===== src/rtl/dpram_pkg.sv =====
`default_nettype none
// ----------------------------------------------------------------------------
// dpram_pkg: frame-exchange state type, DSP memory-map constants, helpers
// Revision: 1.0
// ----------------------------------------------------------------------------
package dpram_pkg;

  typedef enum logic [1:0] {
    IDLE     = 2'd0,
    COPY     = 2'd1,
    XINT     = 2'd2,
    WAIT_ACK = 2'd3
  } frameState_t;

  localparam logic [15:0] c_BASE_ADDR     = 16'h0000;
  localparam logic [15:0] c_ACK_ADDR      = 16'h00FF;
  localparam logic        c_STROBE_ACTIVE = 1'b0;

  function automatic logic [7:0] satInc8(input logic [7:0] value);
    return (value == 8'hFF) ? value : value + 8'd1;
  endfunction

endpackage
`default_nettype wire


===== src/rtl/dpram_frame_scheduler_dsp_bus_sync.sv =====
`default_nettype none
// ----------------------------------------------------------------------------
// dsp_bus_sync: DSP strobe synchronizers, read-address capture, ack detect
// Revision: 1.0
// ----------------------------------------------------------------------------
module dsp_bus_sync
  import dpram_pkg::*;
#(
  parameter logic [15:0] ACK_ADDR = c_ACK_ADDR
) (
  input  logic        i_clk,
  input  logic        i_reset_n,
  input  logic        i_XZCS6,
  input  logic        i_XRD,
  input  logic        i_XWE,
  input  logic [15:0] i_DSP_A,
  output logic        o_dspAct,
  output logic        o_ackEvent
);

  logic [1:0]  r_zcsSync;
  logic [1:0]  r_rdSync;
  logic [1:0]  r_weSync;
  logic        r_rdPrev;
  logic [15:0] r_capAddr;

  logic w_zcsOn;
  logic w_rdOn;
  logic w_weOn;
  logic w_rdFall;
  logic w_rdRise;

  always_ff @(posedge i_clk or negedge i_reset_n) begin
    if (!i_reset_n) begin
      r_zcsSync <= {2{~c_STROBE_ACTIVE}};
      r_rdSync  <= {2{~c_STROBE_ACTIVE}};
      r_weSync  <= {2{~c_STROBE_ACTIVE}};
      r_rdPrev  <= ~c_STROBE_ACTIVE;
      r_capAddr <= '0;
    end else begin
      r_zcsSync <= {r_zcsSync[0], i_XZCS6};
      r_rdSync  <= {r_rdSync[0], i_XRD};
      r_weSync  <= {r_weSync[0], i_XWE};
      r_rdPrev  <= r_rdSync[1];
      // The bus address is long stable by the time the synced strobe falls.
      if (w_rdFall) begin
        r_capAddr <= i_DSP_A;
      end
    end
  end

  assign w_zcsOn  = (r_zcsSync[1] == c_STROBE_ACTIVE);
  assign w_rdOn   = (r_rdSync[1] == c_STROBE_ACTIVE);
  assign w_weOn   = (r_weSync[1] == c_STROBE_ACTIVE);
  assign w_rdFall = w_rdOn && (r_rdPrev != c_STROBE_ACTIVE);
  assign w_rdRise = !w_rdOn && (r_rdPrev == c_STROBE_ACTIVE);

  assign o_dspAct   = w_zcsOn && (w_rdOn || w_weOn);
  assign o_ackEvent = w_rdRise && w_zcsOn && (r_capAddr == ACK_ADDR);

endmodule
`default_nettype wire


===== src/rtl/dpram_frame_scheduler.sv =====
`default_nettype none
// ----------------------------------------------------------------------------
// dpram_frame_scheduler: copies status words into the DPRAM, interrupts the
// DSP and supervises its acknowledge. Revision: 1.0
// ----------------------------------------------------------------------------
module dpram_frame_scheduler
  import dpram_pkg::*;
#(
  parameter int          N_WORDS     = 32,
  parameter logic [15:0] BASE_ADDR   = c_BASE_ADDR,
  parameter logic [15:0] ACK_ADDR    = c_ACK_ADDR,
  parameter int          XINT_CYC    = 20,
  parameter int          TIMEOUT_CYC = 50000,
  parameter int          ERR_LIMIT   = 3
) (
  input  logic        i_clk,
  input  logic        i_reset_n,
  input  logic        i_xint_st,
  input  logic        i_XZCS6,
  input  logic        i_XRD,
  input  logic        i_XWE,
  input  logic [15:0] i_DSP_A,
  output logic [7:0]  o_word_idx,
  input  logic [15:0] i_word_data,
  output logic        o_ram_we,
  output logic [15:0] o_ram_addr,
  output logic [15:0] o_ram_wdata,
  output logic        o_XINT1,
  output logic        o_busy,
  output logic [15:0] o_frame_cnt,
  output logic [7:0]  o_miss_cnt,
  output logic        o_overrun,
  output logic        o_sumerr_DSP
);

  localparam int c_TMR_MAX = (TIMEOUT_CYC > XINT_CYC) ? TIMEOUT_CYC : XINT_CYC;
  localparam int c_TMR_W   = $clog2(c_TMR_MAX) + 1;

  frameState_t        r_state;
  logic [7:0]         r_wordIdx;
  logic               r_ramWe;
  logic [15:0]        r_ramAddr;
  logic [15:0]        r_ramWdata;
  logic               r_xint1;
  logic               r_busy;
  logic [15:0]        r_frameCnt;
  logic [7:0]         r_missCnt;
  logic [7:0]         r_consecMiss;
  logic               r_overrun;
  logic               r_sumerr;
  logic [c_TMR_W-1:0] r_timer;

  logic       w_dspAct;
  logic       w_ackEvent;
  logic       w_lastWord;
  logic       w_xintDone;
  logic       w_timeout;
  logic [7:0] w_consecNext;

  dsp_bus_sync #(
    .ACK_ADDR (ACK_ADDR)
  ) u_dspBusSync (
    .i_clk      (i_clk),
    .i_reset_n  (i_reset_n),
    .i_XZCS6    (i_XZCS6),
    .i_XRD      (i_XRD),
    .i_XWE      (i_XWE),
    .i_DSP_A    (i_DSP_A),
    .o_dspAct   (w_dspAct),
    .o_ackEvent (w_ackEvent)
  );

  assign w_lastWord   = (r_wordIdx == 8'(N_WORDS - 1));
  assign w_xintDone   = (r_timer == c_TMR_W'(XINT_CYC - 1));
  assign w_timeout    = (r_timer == c_TMR_W'(TIMEOUT_CYC - 1));
  assign w_consecNext = satInc8(r_consecMiss);

  always_ff @(posedge i_clk or negedge i_reset_n) begin
    if (!i_reset_n) begin
      r_state      <= IDLE;
      r_wordIdx    <= '0;
      r_ramWe      <= 1'b0;
      r_ramAddr    <= '0;
      r_ramWdata   <= '0;
      r_xint1      <= 1'b1;
      r_busy       <= 1'b0;
      r_frameCnt   <= '0;
      r_missCnt    <= '0;
      r_consecMiss <= '0;
      r_overrun    <= 1'b0;
      r_sumerr     <= 1'b0;
      r_timer      <= '0;
    end else begin
      r_ramWe <= 1'b0;
      case (r_state)
        IDLE: begin
          if (i_xint_st) begin
            r_wordIdx <= '0;
            r_busy    <= 1'b1;
            r_state   <= COPY;
          end
        end

        COPY: begin
          if (i_xint_st) begin
            r_overrun <= 1'b1;
          end
          // DSP owns the RAM while active; the copy simply holds its index.
          if (!w_dspAct) begin
            r_ramWe    <= 1'b1;
            r_ramAddr  <= BASE_ADDR + {8'h00, r_wordIdx};
            r_ramWdata <= i_word_data;
            r_wordIdx  <= r_wordIdx + 8'd1;
            if (w_lastWord) begin
              r_frameCnt <= r_frameCnt + 16'd1;
              r_xint1    <= 1'b0;
              r_timer    <= '0;
              r_state    <= XINT;
            end
          end
        end

        XINT: begin
          if (i_xint_st) begin
            r_overrun <= 1'b1;
          end
          if (w_xintDone) begin
            r_xint1 <= 1'b1;
            r_timer <= '0;
            r_state <= WAIT_ACK;
          end else begin
            r_timer <= r_timer + 1'b1;
          end
        end

        WAIT_ACK: begin
          // A start pulse coinciding with the exit is dropped without overrun.
          if (w_ackEvent) begin
            r_consecMiss <= '0;
            r_busy       <= 1'b0;
            r_state      <= IDLE;
          end else if (w_timeout) begin
            r_missCnt    <= satInc8(r_missCnt);
            r_consecMiss <= w_consecNext;
            if (int'(w_consecNext) >= ERR_LIMIT) begin
              r_sumerr <= 1'b1;
            end
            r_busy  <= 1'b0;
            r_state <= IDLE;
          end else begin
            r_timer <= r_timer + 1'b1;
            if (i_xint_st) begin
              r_overrun <= 1'b1;
            end
          end
        end

        default: begin
          r_busy  <= 1'b0;
          r_xint1 <= 1'b1;
          r_state <= IDLE;
        end
      endcase
    end
  end

  assign o_word_idx   = r_wordIdx;
  assign o_ram_we     = r_ramWe;
  assign o_ram_addr   = r_ramAddr;
  assign o_ram_wdata  = r_ramWdata;
  assign o_XINT1      = r_xint1;
  assign o_busy       = r_busy;
  assign o_frame_cnt  = r_frameCnt;
  assign o_miss_cnt   = r_missCnt;
  assign o_overrun    = r_overrun;
  assign o_sumerr_DSP = r_sumerr;

endmodule
`default_nettype wire


===== config.mk =====
export PLATFORM = asap7
export DESIGN_NAME = dpram_frame_scheduler
export DESIGN_NICKNAME = d
export VERILOG_FILES = /design/src/rtl/dpram_pkg.sv /design/src/rtl/dpram_frame_scheduler_dsp_bus_sync.sv /design/src/rtl/dpram_frame_scheduler.sv
export SDC_FILE = /design/constraint.sdc
export NUM_CORES = 1
export LEC_CHECK = 0
export ABC_AREA = 1
export BUFFER_PORTS_ARGS = -buffer_cell BUFx2_ASAP7_75t_R
export CELL_PAD_IN_SITES_DETAIL_PLACEMENT = 1
export CELL_PAD_IN_SITES_GLOBAL_PLACEMENT = 2
export CORE_MARGIN = 1.2
export CORE_UTILIZATION = 39
export CORNER = TC
export DETAILED_ROUTE_END_ITERATION = 10
export PLACE_DENSITY_LB_ADDON = 0.2
export SLEW_MARGIN = 10
export SYNTH_ARGS = -nofsm -noshare
export SYNTH_HDL_FRONTEND = slang
export SYNTH_SLANG_ARGS = --single-unit

===== constraint.sdc =====
# times in ps, capacitances in fF
create_clock -name i_clk -period 340 [get_ports i_clk]
set_clock_uncertainty 5 [all_clocks]
set_input_delay 51 -clock i_clk [delete_from_list [all_inputs] [get_ports i_clk]]
set_output_delay 51 -clock i_clk [all_outputs]
set_load 1 [all_outputs]

Yosys cells after proc, flatten, opt, wreduce, memory -nomap -nowiden
Cells that the tools add are included.

Bits in registers: 111. Input port bits: 38. Output and inout port bits: 69.

$add $sub $neg: 5. $lt $le $gt $ge: 1. Eq/ne operators: 16. Mux-type cells: 33. Bitwise logic cells: 7. Reductions and logical operators: 25.

Operators by type and width (count): $mux W17 (5); $pmux W17 S3 (1); $mux W8 (5); $add A8 B1 Y8 const B (3); $add A17 B1 Y17 const B (1); $eq A17 B16 Y1 const B (1); $eq A17 B5 Y1 const B (1); $add A16 B1 Y16 const B (1); $eq A16 B8 Y1 const B (1); $eq A8 B8 Y1 const B (2); $pmux W8 S2 (1); $mux W2 (6); $ne A2 B2 Y1 const B (6); $reduce_and A3 Y1 (4); $reduce_and A4 Y1 (3); $mux W1 (11); $reduce_and A5 Y1 (2); $reduce_bool A2 Y1 (5); $eq A8 B5 Y1 const B (1); $ge A8 B2 Y1 const B (1); $pmux W2 S4 (1); $not A1 Y1 (7); $pmux W1 S2 (3); $logic_and A1 B1 Y1 (5); 8 further kinds (10).

Depth between registers and ports, before layout
Depth after elaboration: 6. Depth in mapped cells: 10. Gate-level depth less buffers: 9.

Hierarchy
From an unflattened synthesis, not the netlist that was laid out.

Cells, all modules: 663. Area, all modules: 93.516 um2.

Modules (own cells, without submodules): dpram_frame_scheduler (times used 1, cells an instance 581, area each 79.199 um2, sequential area each 33.359 um2); dsp_bus_sync (times used 1, cells an instance 82, area each 14.318 um2, sequential area each 8.719 um2).

Worst setup path after synthesis
OpenSTA, ideal clock, no wires.

Path kind: reg-to-reg. Start point: register r_timer[0]. End point: register r_timer[16]. Library setup time: 28.3 ps. Arrival time: 275.7 ps. Required time: 306.7 ps. Setup slack: 30.9 ps. Cell stages (with the launch flop): 9. Clock period less this slack: 309.1 ps. Path through: DFFASRHQNx1 -> NOR2x2 -> NAND2x2 -> NOR2x2 -> NAND3x2 -> NAND2x2 -> AOI21x1 -> OAI21x1 -> OAI21x1.

Word-level cells in the longest chain between the ends: 4. Elaborated cells on any way between the ends: 9.

RTL lines: from (decl) (RTL line dpram_frame_scheduler.sv:51) `logic [c_TMR_W-1:0] r_timer;`; from (signal assigned) (RTL line dpram_frame_scheduler.sv:132) `r_timer <= r_timer + 1'b1;`; from (signal assigned) (RTL line dpram_frame_scheduler.sv:151) `r_timer <= r_timer + 1'b1;`; $add A17 B1 Y17 (RTL line dpram_frame_scheduler.sv:132, dpram_frame_scheduler.sv:151); $mux W17 (RTL line dpram_frame_scheduler.sv:142) `end else if (w_timeout) begin`; $mux W17 (RTL line dpram_frame_scheduler.sv:138) `if (w_ackEvent) begin`; $pmux W17 S3 (RTL line dpram_frame_scheduler.sv:95) `case (r_state)`.

Parallel ways exist; a longest one is shown, timed or not. The select of a mux whose other input is x is not followed. A chain may end at the register's enable or synchronous reset.

Worst setup path after layout
Start point: register r_state[1]. End point: register r_timer[8].

Word-level cells in the longest chain between the ends: 3. Elaborated cells on any way between the ends: 10.

RTL lines: from (decl) (RTL line dpram_frame_scheduler.sv:39) `frameState_t r_state;`; from (signal assigned) (RTL line dpram_frame_scheduler.sv:80) `r_state <= IDLE;`; from (signal assigned) (RTL line dpram_frame_scheduler.sv:100) `r_state <= COPY;`; from (signal assigned) (RTL line dpram_frame_scheduler.sv:118) `r_state <= XINT;`; $eq A2 B2 Y1 / $eq A2 B1 Y1 (equally long branches) (RTL line dpram_frame_scheduler.sv:95); $ne A2 B2 Y1 (no line) / $reduce_bool A3 Y1 (equally long branches); $reduce_and A5 Y1 (no line).

Parallel ways exist; a longest one is shown, timed or not.

==> results.txt <==
* Outcome: complete, no violations
- STA classifies the critical path endpoint as a register.
* Share of cells above drive strength 1: 0.282
- Combinational cell fraction of total power: 0.442
- Pin count of the biggest net entering global routing: 34
- Vias in the first global route: 6462
- Part of the Yosys area used for sequential elements: 0.452
- For this run, global-route usage on M3 was measured as 0.155.
* Top Ports: 107
* Placed Area: 108 um^2
- After synthesis, the share of flip-flops with an asynchronous set or reset is 1.00.
- After detailed routing, the number of vias per cell comes to 6.23.
- Internal power: 0.650 mW
- The most used flip-flop cell after synthesis is DFFASRHQNx1_ASAP7_75t_R.
- LEAKAGE: 80.9 nW
- In the global route stage, M4 resource usage came out at 0.0184.
- Req. time, crit path: 386 ps
* Startpoint of the most critical hold path: i_word_data[13]
* GP Congestion: 0.557
* Fin crit period: 319 ps
- Switching share of power: 0.420
- The clock net in this run drives a total of 111 sinks.
- For the pin with the worst max-slew slack, the measured transition is 141 ps.
* Vertical die dimension: 17.8 um
* Number of buffers added on ports: 98
- Headroom to the max-slew limit came out at 0.560.
- Gr usage total: 0.0742
- The final hold violation count was 0.
- Yosys warnings: 1
* Fin Setup TNS: 0 ps
* CP Data Arrival Time: 365 ps
- Floorplan core area: 233 um^2
- After clock tree synthesis, the clock-pin slew on the worst setup and hold paths is 32 ps.
* Antenna Nets Post-Route: 0
- Netlist area before placement: 93.0 um^2
- Of the available clock period, the critical path in the final layout requires 0.939.
- Synthesis inferred 111 register bits.
* Vias after detailed routing: 6407
- First-pass GRT wire length: 3.14 mm
- Total global routing overflow: 0
- In the routed design, unresolved DRC markers number 0.
- Power spread over the standard cell area amounts to 10000 mW/mm^2.
* Clock H-tree levels: 3
* Type of origin of the critical path: register
- Compared with the post-synthesis result, the final layout area differs by 20.5%.
- Gates resized during post-CTS repair numbered 0.
- Floorplan row count: 56
- The first detailed-routing pass ran for 4 iterations.
- Setup repair after global routing left no endpoint under its margin.
- Cell type with the highest aggregate area in the netlist: DFFASRHQNx1_ASAP7_75t_R
* Detailed placement HPWL: 1.48 mm
- Switching power total: 0.470 mW
- The library cell used most frequently in the layout, excluding fill and tap cells, is BUFx2_ASAP7_75t_R.
* Hold Crit Endpoint: o_ram_wdata[13]
- Static timing analysis puts the maximum clock frequency at 3130 MHz.
- Of the post-synthesis cell area, the dominant cell type holds 0.452.
- Total non-filler cell area in the finished layout: 112 um^2
- The layout has 1604 filler cells.
- Along the worst path, the maximum fanout reaches 26.
- The share of total power dissipated in the clock network is 0.177.
- M2 layer usage reported by global route: 0.170
- Die footprint: 318 um^2
* Number of diodes: 0
- Clock tree synthesis inserted a total of 9 buffers.
- Count of cell types in the netlist: 39
- Along the worst hold path, the cell count comes to 3.
* Latest clock arrival within the worst-skew pair: 70 ps
- After synthesis, the cell types taking the most area are DFFASRHQNx1_ASAP7_75t_R, NAND2x1_ASAP7_75t_R, OAI21x1_ASAP7_75t_R, NOR2x1_ASAP7_75t_R, INVx1_ASAP7_75t_R.
* Power after layout: 1.12 mW
* Type of the worst setup path: reg2reg
* Max-cap check violation count: 0
* Die span in x: 17.8 um
* WL final: 1.92 mm
- In this run the critical register-to-register path is captured at r_timer[8].
* Root buffer cell: BUFx4_ASAP7_75t_R
* Top library cells by usage in the layout, fill and taps aside: BUFx2_ASAP7_75t_R, DFFASRHQNx1_ASAP7_75t_R, TIEHIx1_ASAP7_75t_R
- R2R depth: 9
- Mean routed wirelength per cell: 1.86 um
- Most heavily used metal layer in global routing: M2
* Final Setup Violations: 0
- Setup slack of the most critical reg-to-reg path: 21 ps
- The first routing iteration left 91 violations.
- The share of total power dissipated in sequential elements is 0.380.
* Starting density of the core: 0.400
* Net count, final: 951
- Synthesis produced 662 cells.
* Path class of the lowest-slack min-delay path: in2reg
* Clock tree from TritonCTS: done
- Worst vdd rail ir drop: 3660 uV
- The total count of max-transition violations in the final report came to 0.
- Startpoint of the worst register-to-register path: r_state[1]
* Average footprint of a synthesized cell: 0.141 um^2
- CTS max path bufs: 2
==> critical path, cell delays in order, from the launching register on <==
cell	delay, ps
DFFASRHQNx1_ASAP7_75t_R	89
INVx4_ASAP7_75t_R	25
NOR2x2_ASAP7_75t_R	14
BUFx3_ASAP7_75t_R	40
INVx1_ASAP7_75t_R	26
AOI21x1_ASAP7_75t_R	18
AOI21x1_ASAP7_75t_R	18
BUFx6f_ASAP7_75t_R	32
NAND2x1_ASAP7_75t_R	16
NAND2x1_ASAP7_75t_R	12
==> flip-flops by register name, indices dropped and copies added, names as in the netlist, 2 cells and up <==
signal and count:
r_timer 17, o_miss_cnt 8, u_dspBusSync.r_capAddr 16, u_dspBusSync.r_weSync 2, o_frame_cnt 16, o_word_idx 8
r_state 2, o_ram_wdata 16, o_ram_addr 8, u_dspBusSync.r_zcsSync 2, u_dspBusSync.r_rdSync 2, r_consecMiss 8
==> layer usage <==
layer	wire [um]	share of wire
M2	794	0.41
M3	967	0.50
M4	100	0.052
M5	57	0.030
M6	0	0
M7	0	0
==> kinds of logic (layout without fill, tap and decap cells) <==
| logic type | count (synthesis) | count (layout) | share of synthesized area |
|---|---|---|---|
| compound gates | 144 | 144 | 0.166 |
| xor+xnor | 28 | 28 | 0.0483 |
| other cells | 2 | 119 | 0.000940 |
| flops | 111 | 111 | 0.452 |
| simple gates | 239 | 239 | 0.252 |
| buf+inv | 138 | 276 | 0.0806 |
==> worst max path at each step <==
stage                     startpoint           to  slack [ps]  cells past startpoint
after global routing      r_state[1]   r_timer[6]           7                      9
after floorplan           r_timer[0]  r_timer[16]          31                      8
after detailed placement  r_state[1]   r_state[0]          14                      9
after CTS                 r_state[1]   r_timer[8]          10                      9
final                     r_state[1]   r_timer[8]          21                      9
after global placement    r_state[1]   r_timer[6]          23                      9
==> layout make-up <==
type                            instances  area [um^2]  share of cell area
Clock buffer                           11         1.17              0.0104
Clock inverter                          4        0.569             0.00507
Inverter                              109         4.91              0.0438
Multi-Input combinational cell        411         43.4               0.387
Sequential cell                       111         42.1               0.375
Tap cell                              112         3.27              0.0291
Tie cell                              119         5.21              0.0464
Timing Repair Buffer                  152         11.6               0.103
==> power by group through the flow <==
stage	Combinational, mW	Clock, mW	Sequential, mW
after floorplan	0.382	0	0.431
after global placement	0.479	0	0.436
after detailed placement	0.487	0	0.439
after CTS	0.494	0.202	0.428
after global routing	0.525	0.213	0.431
final	0.496	0.198	0.427
==> cells in the mapped netlist, types with 3 or more instances <==
library cell / count
AND2x2_ASAP7_75t_R: 18
AND3x1_ASAP7_75t_R: 43
AO21x1_ASAP7_75t_R: 41
AOI21x1_ASAP7_75t_R: 21
BUFx2_ASAP7_75t_R: 23
BUFx6f_ASAP7_75t_R: 3
DFFASRHQNx1_ASAP7_75t_R: 111
INVx1_ASAP7_75t_R: 102
INVx2_ASAP7_75t_R: 5
NAND2x1_ASAP7_75t_R: 76
NAND2x2_ASAP7_75t_R: 3
NAND3x1_ASAP7_75t_R: 13
NOR2x1_ASAP7_75t_R: 57
NOR2x2_ASAP7_75t_R: 6
NOR3x1_ASAP7_75t_R: 6
OA21x2_ASAP7_75t_R: 23
OAI21x1_ASAP7_75t_R: 52
OR3x1_ASAP7_75t_R: 3
OR4x1_ASAP7_75t_R: 5
XOR2x2_ASAP7_75t_R: 27
==> repair_timing <==
| action | CTS | global route |
|---|---|---|
| hold endpoints to repair | 41 | 6 |
| setup buffers | 0 | 2 |
| setup endpoints to repair | 0 | 2 |
| hold buffers | 24 | 6 |
==> per-stage QoR <==
step / util / setup slack (ps) / cells / hold slack (ps)
2_1_floorplan: - / 30.9 / 779 / 19.3
3_3_place_gp: 0.464 / 23.4 / 982 / 43.5
3_5_place_dp: 0.464 / 14.1 / 982 / 43.2
4_1_cts: 0.479 / 10.4 / 1021 / 1.54
5_1_grt: 0.482 / 6.74 / 1029 / 0.247
6_report: 0.482 / 20.9 / 1029 / 5.03
(Power assumes the default switching activity.)
